### src/rtl/step_pkg.sv
// ---------------------------------------------------------------------------
// step_pkg
// Shared types and constants for the step flag generator.
//   step_state_e : controller states (IDLE, STEP, GAP, DONE)
//   step_dir_e   : stepping direction, fixed for a whole job
//   DEFAULT_*    : default parameter values for step_flag_gen
//   TIMER_WIDTH  : width of the inter-pulse gap counter
// ---------------------------------------------------------------------------
package step_pkg;

  typedef enum logic [1:0] {
    IDLE = 2'd0,
    STEP = 2'd1,
    GAP  = 2'd2,
    DONE = 2'd3
  } step_state_e;

  typedef enum logic {
    DIR_UP = 1'b0,
    DIR_DN = 1'b1
  } step_dir_e;

  localparam int DEFAULT_WIDTH      = 4;
  localparam int DEFAULT_GAP_CYCLES = 1;
  localparam int TIMER_WIDTH        = 8;

endpackage

### src/rtl/step_gap_timer.sv
// ---------------------------------------------------------------------------
// step_gap_timer
// Loadable 8-bit down-counter that times the idle gap between step pulses.
// Ports:
//   FPGA_CLK   in   system clock
//   FPGA_RST   in   synchronous active-high reset (counter cleared to 0)
//   load       in   load load_value into the counter
//   load_value in   gap length in cycles
//   enable     in   count down by one this cycle (saturates at 0)
//   expired    out  high in the last cycle of the gap
// ---------------------------------------------------------------------------
module step_gap_timer
  import step_pkg::*;
(
  input  logic                   FPGA_CLK,
  input  logic                   FPGA_RST,
  input  logic                   load,
  input  logic [TIMER_WIDTH-1:0] load_value,
  input  logic                   enable,
  output logic                   expired
);

  logic [TIMER_WIDTH-1:0] count_r;

  // Gap counter: reload on load, otherwise count down while enabled, stop at zero
  always_ff @(posedge FPGA_CLK) begin
    if (FPGA_RST) begin
      count_r <= 8'd0;
    end else if (load) begin
      count_r <= load_value;
    end else if (enable && (count_r != 8'd0)) begin
      count_r <= count_r - 8'd1;
    end else begin
      count_r <= count_r;
    end
  end

  // The counter holds N in the first gap cycle and 1 in the last, so the gap
  // lasts exactly N cycles. Zero is treated as expired so a stale count can
  // never hold the controller in GAP.
  assign expired = (count_r <= 8'd1);

endmodule

### src/rtl/step_flag_gen.sv
// ---------------------------------------------------------------------------
// step_flag_gen
// Drives a downstream up/down counter toward a requested target by emitting
// one-cycle increment/decrement pulses separated by GAP_CYCLES idle cycles.
// A shadow copy of the downstream count is kept to plan each job.
// Ports:
//   FPGA_CLK      in   system clock, rising edge
//   FPGA_RST      in   synchronous active-high reset
//   target        in   requested count, sampled on an accepted start
//   start         in   job request, accepted when start & ready
//   ready         out  idle and able to accept start
//   flag_light_1  out  registered one-cycle increment pulse
//   flag_light_2  out  registered one-cycle decrement pulse
//   done          out  one-cycle pulse when the shadow count reaches target
//   cur_count     out  shadow of the downstream count
// ---------------------------------------------------------------------------
module step_flag_gen
  import step_pkg::*;
#(
  parameter int WIDTH      = DEFAULT_WIDTH,
  parameter int GAP_CYCLES = DEFAULT_GAP_CYCLES,
  parameter bit SHORTEST   = 1'b1
) (
  input  logic             FPGA_CLK,
  input  logic             FPGA_RST,
  input  logic [WIDTH-1:0] target,
  input  logic             start,
  output logic             ready,
  output logic             flag_light_1,
  output logic             flag_light_2,
  output logic             done,
  output logic [WIDTH-1:0] cur_count
);

  // Half the modulus: a wrap distance equal to this is a tie and goes up.
  localparam logic [WIDTH-1:0]       HALF_RANGE = {1'b1, {(WIDTH-1){1'b0}}};
  localparam logic [WIDTH-1:0]       ONE        = {{(WIDTH-1){1'b0}}, 1'b1};
  localparam logic [TIMER_WIDTH-1:0] GAP_LOAD   = TIMER_WIDTH'(GAP_CYCLES);
  localparam bit                     NO_GAP     = (GAP_CYCLES == 0);

  step_state_e      state_r, next_state_s;
  step_dir_e        dir_r, next_dir_s, dir_calc_s;
  logic [WIDTH-1:0] target_r, next_target_s;
  logic [WIDTH-1:0] count_r, next_count_s;
  logic [WIDTH-1:0] diff_s;
  logic             timer_load_s;
  logic             timer_en_s;
  logic             timer_expired_s;
  logic             ready_r;
  logic             flag_up_r;
  logic             flag_dn_r;
  logic             done_r;

  step_gap_timer u_gap_timer (
    .FPGA_CLK   (FPGA_CLK),
    .FPGA_RST   (FPGA_RST),
    .load       (timer_load_s),
    .load_value (GAP_LOAD),
    .enable     (timer_en_s),
    .expired    (timer_expired_s)
  );

  // Direction for a job starting now, from the live target and shadow count
  always_comb begin
    diff_s     = target - count_r;
    dir_calc_s = DIR_UP;
    if (SHORTEST) begin
      if (diff_s <= HALF_RANGE) begin
        dir_calc_s = DIR_UP;
      end else begin
        dir_calc_s = DIR_DN;
      end
    end else begin
      if (target > count_r) begin
        dir_calc_s = DIR_UP;
      end else begin
        dir_calc_s = DIR_DN;
      end
    end
  end

  // Controller next state, job context and gap timer control
  always_comb begin
    next_state_s  = state_r;
    next_dir_s    = dir_r;
    next_target_s = target_r;
    next_count_s  = count_r;
    timer_load_s  = 1'b0;
    timer_en_s    = 1'b0;
    case (state_r)
      IDLE: begin
        if (start) begin
          next_target_s = target;
          next_dir_s    = dir_calc_s;
          if (target == count_r) begin
            next_state_s = DONE;
          end else begin
            next_state_s = STEP;
          end
        end else begin
          next_state_s = IDLE;
        end
      end
      STEP: begin
        // Shadow count moves at the same edge the downstream counter does.
        if (dir_r == DIR_UP) begin
          next_count_s = count_r + ONE;
        end else begin
          next_count_s = count_r - ONE;
        end
        if (next_count_s == target_r) begin
          next_state_s = DONE;
        end else if (NO_GAP) begin
          next_state_s = STEP;
        end else begin
          next_state_s = GAP;
          timer_load_s = 1'b1;
        end
      end
      GAP: begin
        timer_en_s = 1'b1;
        if (timer_expired_s) begin
          next_state_s = STEP;
        end else begin
          next_state_s = GAP;
        end
      end
      DONE: begin
        next_state_s = IDLE;
      end
      default: begin
        next_state_s = IDLE;
      end
    endcase
  end

  // State, job context and registered outputs decoded from the next state
  always_ff @(posedge FPGA_CLK) begin
    if (FPGA_RST) begin
      state_r   <= IDLE;
      dir_r     <= DIR_UP;
      target_r  <= {WIDTH{1'b0}};
      count_r   <= {WIDTH{1'b0}};
      ready_r   <= 1'b1;
      flag_up_r <= 1'b0;
      flag_dn_r <= 1'b0;
      done_r    <= 1'b0;
    end else begin
      state_r   <= next_state_s;
      dir_r     <= next_dir_s;
      target_r  <= next_target_s;
      count_r   <= next_count_s;
      ready_r   <= (next_state_s == IDLE);
      flag_up_r <= (next_state_s == STEP) && (next_dir_s == DIR_UP);
      flag_dn_r <= (next_state_s == STEP) && (next_dir_s == DIR_DN);
      done_r    <= (next_state_s == DONE);
    end
  end

  assign ready        = ready_r;
  assign flag_light_1 = flag_up_r;
  assign flag_light_2 = flag_dn_r;
  assign done         = done_r;
  assign cur_count    = count_r;

endmodule

### config.mk
export PLATFORM = asap7
export DESIGN_NAME = step_flag_gen
export DESIGN_NICKNAME = d
export VERILOG_FILES = /design/src/rtl/step_pkg.sv /design/src/rtl/step_gap_timer.sv /design/src/rtl/step_flag_gen.sv
export SDC_FILE = /design/constraint.sdc
export NUM_CORES = 1
export LEC_CHECK = 0
export BUFFER_PORTS_ARGS = -buffer_cell BUFx2_ASAP7_75t_R
export CORE_MARGIN = 1
export CORE_UTILIZATION = 58
export CORNER = TC
export DETAILED_ROUTE_END_ITERATION = 8
export MAX_ROUTING_LAYER = M5
export PLACE_DENSITY_LB_ADDON = 0.25
export SLEW_MARGIN = 20
export SYNTH_ARGS = -nofsm -noshare
export SYNTH_HDL_FRONTEND = slang
export SYNTH_SLANG_ARGS = --single-unit
### constraint.sdc
# times in ps, capacitances in fF
create_clock -name FPGA_CLK -period 410 [get_ports FPGA_CLK]
set_input_delay 20.5 -clock FPGA_CLK [delete_from_list [all_inputs] [get_ports FPGA_CLK]]
set_output_delay 20.5 -clock FPGA_CLK [all_outputs]
set_load 1 [all_outputs]
==> impl_results.md, run 1 <==
- Die width: 7.58 microns
- DR WL/cell: 1.45 microns
- Port bufs: 14
- Clock Path Buffers: 2
- Least-Margin Pin Slew: 91.0 ps
- GPL Wtd Cong: just over 0.5
- Post-layout power: 0.161 mW
- Area Growth Syn to Fin: 13.9%
- Antenna diodes: 0
- Async S/R FF share, synth: 0%
- Vias in the first global route: between 1000 and 1500
- DRC violations left: 0
- Post-synth cell types: 29
- TritonCTS Buffers: 3
- CTS tree: built
- Outcome: completed
- M2 WL: 111 microns
- Syn_nets: 142
- Core area: 29.7 sq um
- DR vias/cell: 6.11
- Peak supply drop: 4530 uV
- Pint: between 0.1 and 0.15 mW
- Register share of total power: 49.6%
- Clk Latency, worst-skew pair: 49 ps
- Placed instance area: 19.9 sq um
- Setup crit start kind: flip-flop
- Post-CTS Setup Inserts: 0
- Yosys reg bits: 23
- Fin crit period: 330 ps
- Most frequent cells in the layout: 23 x DFFHQNx1, 20 x BUFx2, 15 x INVx1
- RSZ-0062 raised after global routing: false
- Root buf cell: BUFx2
- Max-Cap Viols: 0
- P_sw: 0.0452 mW
- Worst Setup End Kind: flip-flop
- Clock share of power: about a quarter
- Fin nets: between 150 and 200
- Achievable clock frequency: 3030 MHz
- Sequential share of the synthesized area: between 30% and 40%
- Synth Instances: roughly 130
- Fin Hold WS: 2.73 ps
- Crit path arrival time: 368 ps
- M3 WL post-DR: about 130 microns
- GRT Total Usage: between 8 and 9%
- Initial Utilization: 60.7%
- Setup Viol. Count Final: 0
- Layout Skew: 4.28 ps
- Slew headroom: 71.6%
- Io pins: 15
- Grt ovf: 0
- Reg clk slew, reported paths: 38 ps
- Num rows: 20
- Most common cell after layout, fill and taps aside: DFFHQNx1
- # hold bufs at CTS: 3
- Share of cells above drive strength 1: 43.0%
- Total Die Area: 57.5 sq um
- Combinational power share: 26.8%
- Largest net degree at the start of global routing: 14
- Routed wl M4: roughly 21 microns
- Synth warnings: 1
- Syn avg cell area: 0.135 sq um
- Crit path kind: reg2reg
- PD cells: 7830 nW/um^2
- Switching part of the total: around 28%
- Final Cell Area: 20.6 sq um
- Via count: between 1000 and 1500
- Hold Path Class: in2reg
- DRT antenna net count: 0
- Sinks on Clock Net: 23
- Setup TNS: 0 ps
- Routed wire length: 276 microns
- Die Height: 7.58 microns
- Final hold violation count: 0
- Main synth FF type: DFFHQNx1
- Crit share post-route: 80.5%
- First-pass DRT Iterations: 2
- Initial DRC count: 12
- Hpwl dp: 215 microns
- First-pass GRT wire length: ~470 microns
- H-tree depth: 1
- CP Max Fanout: 7
- Leak pwr: 18.0 nW
- Final Max Tran Viols: 0
- Synthesized cell area: 18.1 sq um
- PostCTS Resize Cnt: 0
- Worst path required time: 448 ps
-- cell type report --
cell class | instances | area [sq um]
clock buffer | 4 | 0.423
fill | 150 | 9.17
inverter | 16 | 0.714
multi-input combinational | 91 | 10.3
sequential | 23 | 6.71
tap | 40 | 1.17
timing repair buffer | 17 | 1.24
-- cell usage after synthesis (4+ instances only) --
cell	count	area share, %
AND3x1	9	4.4
AND2x2	11	5.3
OA21x2	8	4.5
XNOR2x2	10	8.9
AO21x1	4	1.9
INVx1	15	3.6
XOR2x2	5	4.4
NOR2x1	6	2.9
OA211x2	5	3.2
NAND2x1	8	3.9
OR3x1	4	1.9
DFFHQNx1	23	37
-- routing by layer --
layer  track usage (%)  share of wire, %  vias up
M3                12.5                48       48
M6                   -                 0        0
M2                13.4                40      626
M5                2.55               3.6        0
M1                   -                 -      482
M7                   -                 0        -
M4                1.50               7.6       11
-- registers in the layout, indices dropped and copies added (netlist names) --
name and count:
flag_light_1 1, dir_r 1, state_r 2, flag_light_2 1, done 1, u_gap_timer.count_r 8
ready 1, cur_count 4, target_r 4
-- through the flow --
stage               std cells  util, %  worst slack [ps]
floorplan                 134        -               104
global placement          184     67.0              90.4
detailed placement        184     67.0              80.9
CTS                       191     69.2              79.6
global route              191     69.2              72.9
finish                    191     69.2              79.9
-- power groups by stage --
stage | Sequential [mW] | Combinational, mW | Clock, mW
global route | 0.0803 | 0.0451 | 0.0399
detailed placement | 0.0829 | 0.0426 | 0
CTS | 0.0799 | 0.0433 | 0.0383
floorplan | 0.0808 | 0.0384 | 0
global placement | 0.0827 | 0.0422 | 0
finish | 0.0799 | 0.0432 | 0.0380
-- worst max-delay path, cell delays in order (launching register included) --
cell      delay [ps]
DFFHQNx1          89
FAx1              75
XOR2x2            43
AND3x1            24
OA21x2            26
OA21x2            33
AND3x1            28
-- final timing paths --
path | start | to | slack [ps] | cells past startpoint
worst max register to register | cur_count[0] | u_gap_timer.count_r[7] | 80 | 6
worst max-delay path | cur_count[0] | u_gap_timer.count_r[7] | 80 | 6
worst min register to register | u_gap_timer.count_r[7] | u_gap_timer.count_r[7] | 67 | 2
worst min-delay path | target[0] | target_r[0] | 3 | 2
-- logic make-up (layout without fill, tap and decap cells) --
logic type | after synthesis | count (layout) | synth area share [%]
compound gates | 26 | 26 | 17.3
xor+xnor | 15 | 15 | 13.3
fa+ha+maj | 1 | 1 | 1.13
buf+inv | 20 | 37 | 5.73
flops | 23 | 23 | 37.1
simple gates | 49 | 49 | 25.4
(Power assumes the default switching activity.)
==> inputs of run 2 (changes only) <==
- ABC_AREA: unset -> 1
- CORE_UTILIZATION: 58 -> 54
- clock period: 410 -> 275 ps (I/O delays scaled with it)
==> run 2 against run 1 <==
- the flow now finishes with violations (setup timing)
- sequential power grew 53%
- clock-buffer cell count unchanged
- utilization down 0.22 points
- area after synthesis rose by 26%
- first-iteration DRC count grew 75%
- clock power grew 110%
- die area increased by 26%
- via count grew 36%
- register-to-register slack got worse by 120 ps
- sequential cell count unchanged
- cell count increased by 43%
- largest cell class unchanged
==> impl_results.md, run 2 <==
- Reg2Reg Depth: 9
- Hpwl dp: 319 microns
- Initial Utilization: between 50% and 60%
- Root buf cell: BUFx2
- Most common cell after layout, fill and taps aside: INVx1
- Crit path kind: reg2reg
- Main synth FF type: DFFHQNx1
- Outcome: complete, but fails checks
- Final design utilization: 68.9%
- Num rows: 23
- Violated checks: setup timing
- Leak pwr: 24.7 nW
- FF-to-FF setup slack: -36 ps
- H-tree depth: 1
- Syn avg cell area: 0.121 sq um
- Antenna diodes: 0
- Most flop-heavy register: u_gap_timer.count_r
- Worst slack, placed: -35.6 ps
- Final Max Tran Viols: 0
- Crit path arrival time: 350 ps
- Fin worst setup slack: -36.1 ps
- Worst Setup End Kind: flip-flop
- Grt ovf: 0
- Setup TNS: -368 ps
- Max-Cap Viols: 0
- PostCTS Resize Cnt: 0
- Most numerous cell in the Yosys netlist: INVx1
- Achievable clock frequency: 3210 MHz
- PD cells: 13000 nW/um^2
- RSZ-0062 raised after global routing: true
- Yosys reg bits: 23
- Commonest cells post-synth: 33 x INVx1, 23 x DFFHQNx1, 18 x NOR2x1
- TritonCTS Buffers: 3
- DRT antenna net count: 0
- DR vias/cell: between 5 and 6
- Syn_nets: 197
- Least-Margin Pin Slew: 68.5 ps
- Async S/R FF share, synth: 0%
- Synth top area share: a little under 30%
- M2 WL: 144 microns
- Setup Viol. Count Final: 13
- Vias in the first global route: 1608
- DR WL/cell: 1.40 microns
- Clock Path Buffers: 2
- Crit share post-route: 113%
- CP Max Fanout: 7
- Io pins: 15
- Port bufs: 14
- Fin nets: 237
- Routed wl M4: 24 microns
- Crit path capture: u_gap_timer.count_r[1]
- Layout Skew: 5.28 ps
- Core area: roughly 40 sq um
- Slew headroom: 78.6%
- Max reg flops: 8
- Non-Filler Instances: 274
- Post-synth cell types: 28
- Fin crit period: 311 ps
- Via count: 1587
- M3 WL post-DR: 204 microns
- Final hold violation count: 0
- Sequential share of the synthesized area: 29.4%
- Routed wire length: 384 microns
- DRC violations left: 0
- Synth top area cells: DFFHQNx1 29%, NOR2x1 6.9%, INVx1 6.3%
- CP startpoint: cur_count[1]
- Synthesized cell area: around 23 sq um
- GPL Wtd Cong: 0.552
- First-pass DRT Iterations: 4
- Sinks on Clock Net: 23
- Setup crit start kind: flip-flop
- DP Cell Count: 263
- Reg-to-Reg Start: cur_count[1]
- Die width: approximately 8.5 microns
- GRT Total Usage: 9.57%
- Die Height: 8.50 microns
- Clk Latency, worst-skew pair: 51 ps
- Yosys top cell by area: DFFHQNx1
- Area Growth Syn to Fin: 20.7%
- Share of cells above drive strength 1: 38.2%
- Largest net degree at the start of global routing: 15
- Most frequent cells in the layout: 33 x INVx1, 24 x BUFx2, 21 x DFFHQNx1
- Hold Path Class: in2reg
- Worst path required time: 314 ps
- Worst R2R End: u_gap_timer.count_r[1]
- First-pass GRT wire length: ~660 microns
- Peak supply drop: ~5200 uV
- Initial DRC count: 21
- Synth warnings: 1
- CTS tree: built
- Total Die Area: 72.2 sq um
- Fin Hold WS: 1.16 ps
- Synth Instances: 189
- Reg clk slew, reported paths: 44 ps
## run 2: changes by cell type in the layout (fill, tap and decap cells not counted), sizes merged, moves of 5 or more
cell   change
BUF       +22
INV       +21
NOR2      +13
OAI21     +11
AOI21      +9
NAND2      +8
AO21       +7
AND3       -5
## run 2: power by group
part	leakage, nW	switching, mW	internal (mW)	total [mW]
registers	5.23	0.00745	0.114	0.122
clock network	0.921	0.0330	0.0473	0.0803
logic	18.6	0.0840	0.0724	0.156
total	24.7	0.124	0.234	0.358
## run 2: layout make-up
type                            instances  area, sq um
Multi-Input combinational cell        125         13.9
Fill cell                             210         12.4
Tap cell                               46         1.34
Clock buffer                            4        0.656
Timing Repair Buffer                   39         3.16
Sequential cell                        23         6.74
Inverter                               37         1.69
## run 2: routing by layer
metal	share of wire [%]	global-route usage (%)
M2	38	14.4
M5	3.1	2.50
M3	53	16.7
M6	0	-
M4	6.3	1.67
M7	0	-
## run 2: kinds of logic (layout without fill, tap and decap cells)
logic type                 count (synthesis)  after routing  share of synthesized area [%]
and+or+nand+nor                           62             62                           27.6
xor gates and xnor gates                  15             15                           10.6
AOI/OAI and AO/OA                         47             47                           22.0
adders and majority gates                  1              1                          0.895
buffers and inverters                     41             80                           9.53
DFF                                       23             23                           29.4
## run 2: what timing repair did
action | CTS | global route
setup endpoints to repair | 13 | 13
pin swaps | 2 | 5
setup buffers | 0 | 0
hold buffers | 7 | 0
endpoints found under the hold margin | 8 | 0
## run 2: how the worst min path moves through the flow
stage	to	startpoint	cells after the start	slack (ps)
3_3_place_gp	target_r[0]	target[0]	3	42
2_1_floorplan	target_r[0]	target[0]	2	18
3_5_place_dp	target_r[0]	target[0]	3	42
4_1_cts	state_r[0]	FPGA_RST	3	0.7
6_report	state_r[0]	FPGA_RST	3	1
5_1_grt	state_r[0]	FPGA_RST	3	0.01
## run 2: critical path, cell delays in order (launching register included)
cell and delay [ps]:
DFFHQNx2 74, FAx1 75, XNOR2x2 36, NOR2x1 13, OAI21x1 14, INVx1 13, OAI21x1 17, NAND2x2 19
NAND2x2 21, NOR2x1 17
## run 2: metrics by stage
step / instance area, sq um / power [mW]
2_1_floorplan: 22.8 / 0.251
3_3_place_gp: 26.3 / 0.278
3_5_place_dp: 26.3 / 0.281
4_1_cts: 27.5 / 0.359
5_1_grt: 27.5 / 0.369
6_report: 27.5 / 0.358
==> inputs of run 3 (changes only) <==
- PLACE_DENSITY: unset -> 0.76
- PLACE_DENSITY_LB_ADDON: 0.25 -> unset
==> run 3 against run 2 <==
- the flow still finishes with violations (setup timing)
- register-to-register slack worse by 3 ps
- setup slack worse by 2.9 ps
- clock-buffer cell count is the same
- global-route usage fell by 0.098 points
- sequential power barely moved
- wire length down 2.1%
- non-clock buffer count fell by 2
- worst hold slack better by 2.4 ps
- cell area is 1.4% lower
- first-iteration DRC count fell by 48%
- cell count shrank 0.73%
- utilization decreased by 0.99 points
- highest routed layer unchanged
==> impl_results.md, run 3 (same netlist as run 2, synthesis figures left out) <==
- Hold Path Class: in2reg
- Total Die Area: 72.2 sq um
- Io pins: 15
- Reg clk slew, reported paths: 42 ps
- Routed wire length: around 380 microns
- Sinks on Clock Net: 23
- GPL Wtd Cong: 0.554
- CP Max Fanout: 7
- Hold path cells: 3
- Most common cell after layout, fill and taps aside: INVx1
- Most frequent cells in the layout: 33 x INVx1, 23 x BUFx2, 21 x DFFHQNx1
- Outcome: complete, but fails checks
- TritonCTS Buffers: 3
- Grt ovf: 0
- Leak pwr: 24.0 nW
- Core area: 39.9 sq um
- Crit path kind: reg2reg
- Area Growth Syn to Fin: 18.9%
- PostCTS Resize Cnt: 0
- PD cells: 12300 nW/um^2
- CP startpoint: cur_count[1]
- Achievable clock frequency: 3180 MHz
- Die width: 8.50 microns
- Final design utilization: 68.0%
- Routed wl M4: 30 microns
- Fin nets: 235
- Port bufs: 14
- Layout Skew: ~4.7 ps
- Final Max Tran Viols: 0
- Root buf cell: BUFx2
- Reg2Reg Depth: 9
- Least-Margin Pin Slew: 68.0 ps
- Worst Setup End Kind: flip-flop
- Vias in the first global route: 1585
- Share of cells above drive strength 1: between 30% and 40%
- Largest net degree at the start of global routing: 14
- Crit share post-route: 114%
- Crit path arrival time: 351 ps
- Setup Viol. Count Final: 13
- Hpwl dp: 321 microns
- HP Start: FPGA_RST
- Via count: 1606
- First-pass GRT wire length: 673 microns
- First-pass DRT Iterations: 3
- M3 WL post-DR: 198 microns
- DR WL/cell: ~1.4 microns
- GRT Total Usage: 9.48%
- Clock Path Buffers: 2
- Num rows: 23
- Fin Hold WS: 3.57 ps
- Worst path required time: slightly above 300 ps
- Max-Cap Viols: 0
- Peak supply drop: approximately 4100 uV
- Final hold violation count: 0
- Slew headroom: 78.8%
- Max reg flops: 8
- Initial Utilization: 57.1%
- Setup crit start kind: flip-flop
- Initial DRC count: 11
- Die Height: 8.50 microns
- Reg-to-Reg Start: cur_count[1]
- Most flop-heavy register: u_gap_timer.count_r
- CTS tree: built
- DRT antenna net count: 0
- Clk Latency, worst-skew pair: 49 ps
- H-tree depth: 1
- Violated checks: setup timing
- Fin crit period: 314 ps
- Fin worst setup slack: -39.0 ps
- DR vias/cell: 5.90
- DRC violations left: 0
- Antenna diodes: 0
- M2 WL: 139 microns
- RSZ-0062 raised after global routing: true
-- run 3: changes by cell type in the layout (fill, tap and decap cells not counted), sizes merged --
cell,change
BUF,-2
-- run 3: worst paths after layout --
check	endpoint	slack (ps)
min	state_r[1]	4
min reg2reg	u_gap_timer.count_r[7]	62
max	u_gap_timer.count_r[7]	-39
max reg2reg	u_gap_timer.count_r[7]	-39
-- run 3: layout make-up --
type	count	area, sq um
multi-input combinational	125	13.9
fill	207	12.8
sequential	23	6.74
timing repair buffer	37	3.00
inverter	37	1.69
tap	46	1.34
clock buffer	4	0.423
-- run 3: per-layer routing --
layer / vias to the layer above / track usage [%] / share of wire (%)
M5: 0 / 1.44 / 2.1
M7: - / - / 0
M2: 860 / 16.1 / 37
M3: 70 / 15.6 / 53
M6: 0 / - / 0
M1: 665 / - / -
M4: 11 / 1.79 / 8.0
-- run 3: worst max-delay path, stage by stage (launching register included) --
cell      delay, ps
DFFHQNx2         73
FAx1             75
XNOR2x2          37
NOR2x1           13
OAI21x1          14
INVx1            13
OAI21x1          18
NAND2x2          20
NAND2x2          21
NOR2x1           17
-- run 3: where the power goes --
group	switching, mW	internal (mW)	leakage (nW)
combinational	0.0836	0.0718	18.3
sequential	0.00745	0.114	5.23
clock	0.0311	0.0265	0.512
total	0.122	0.213	24.0
-- run 3: repair_timing --
action | in CTS | in global routing
setup endpoints to repair | 13 | 13
setup buffers | 1 | 0
hold buffers | 5 | 1
gates cloned | 0 | 0
hold endpoints to repair | 8 | 1
pin swaps | 4 | 2
-- run 3: stage by stage --
| step | worst slack (ps) | cells | total power [mW] | TNS [ps] | cell area [sq um] |
|---|---|---|---|---|---|
| 6_report | -39.0 | 272 | 0.335 | -404 | 27.1 |
| 5_1_grt | -52.2 | 272 | 0.345 | -574 | 27.1 |
| 4_1_cts | -38.3 | 271 | 0.335 | -407 | 27.0 |
| 3_5_place_dp | -36.6 | 261 | 0.279 | -358 | 26.2 |
| 3_3_place_gp | -27.9 | 261 | 0.277 | -257 | 26.2 |
| 2_1_floorplan | -50.4 | 189 | 0.251 | -463 | 22.8 |
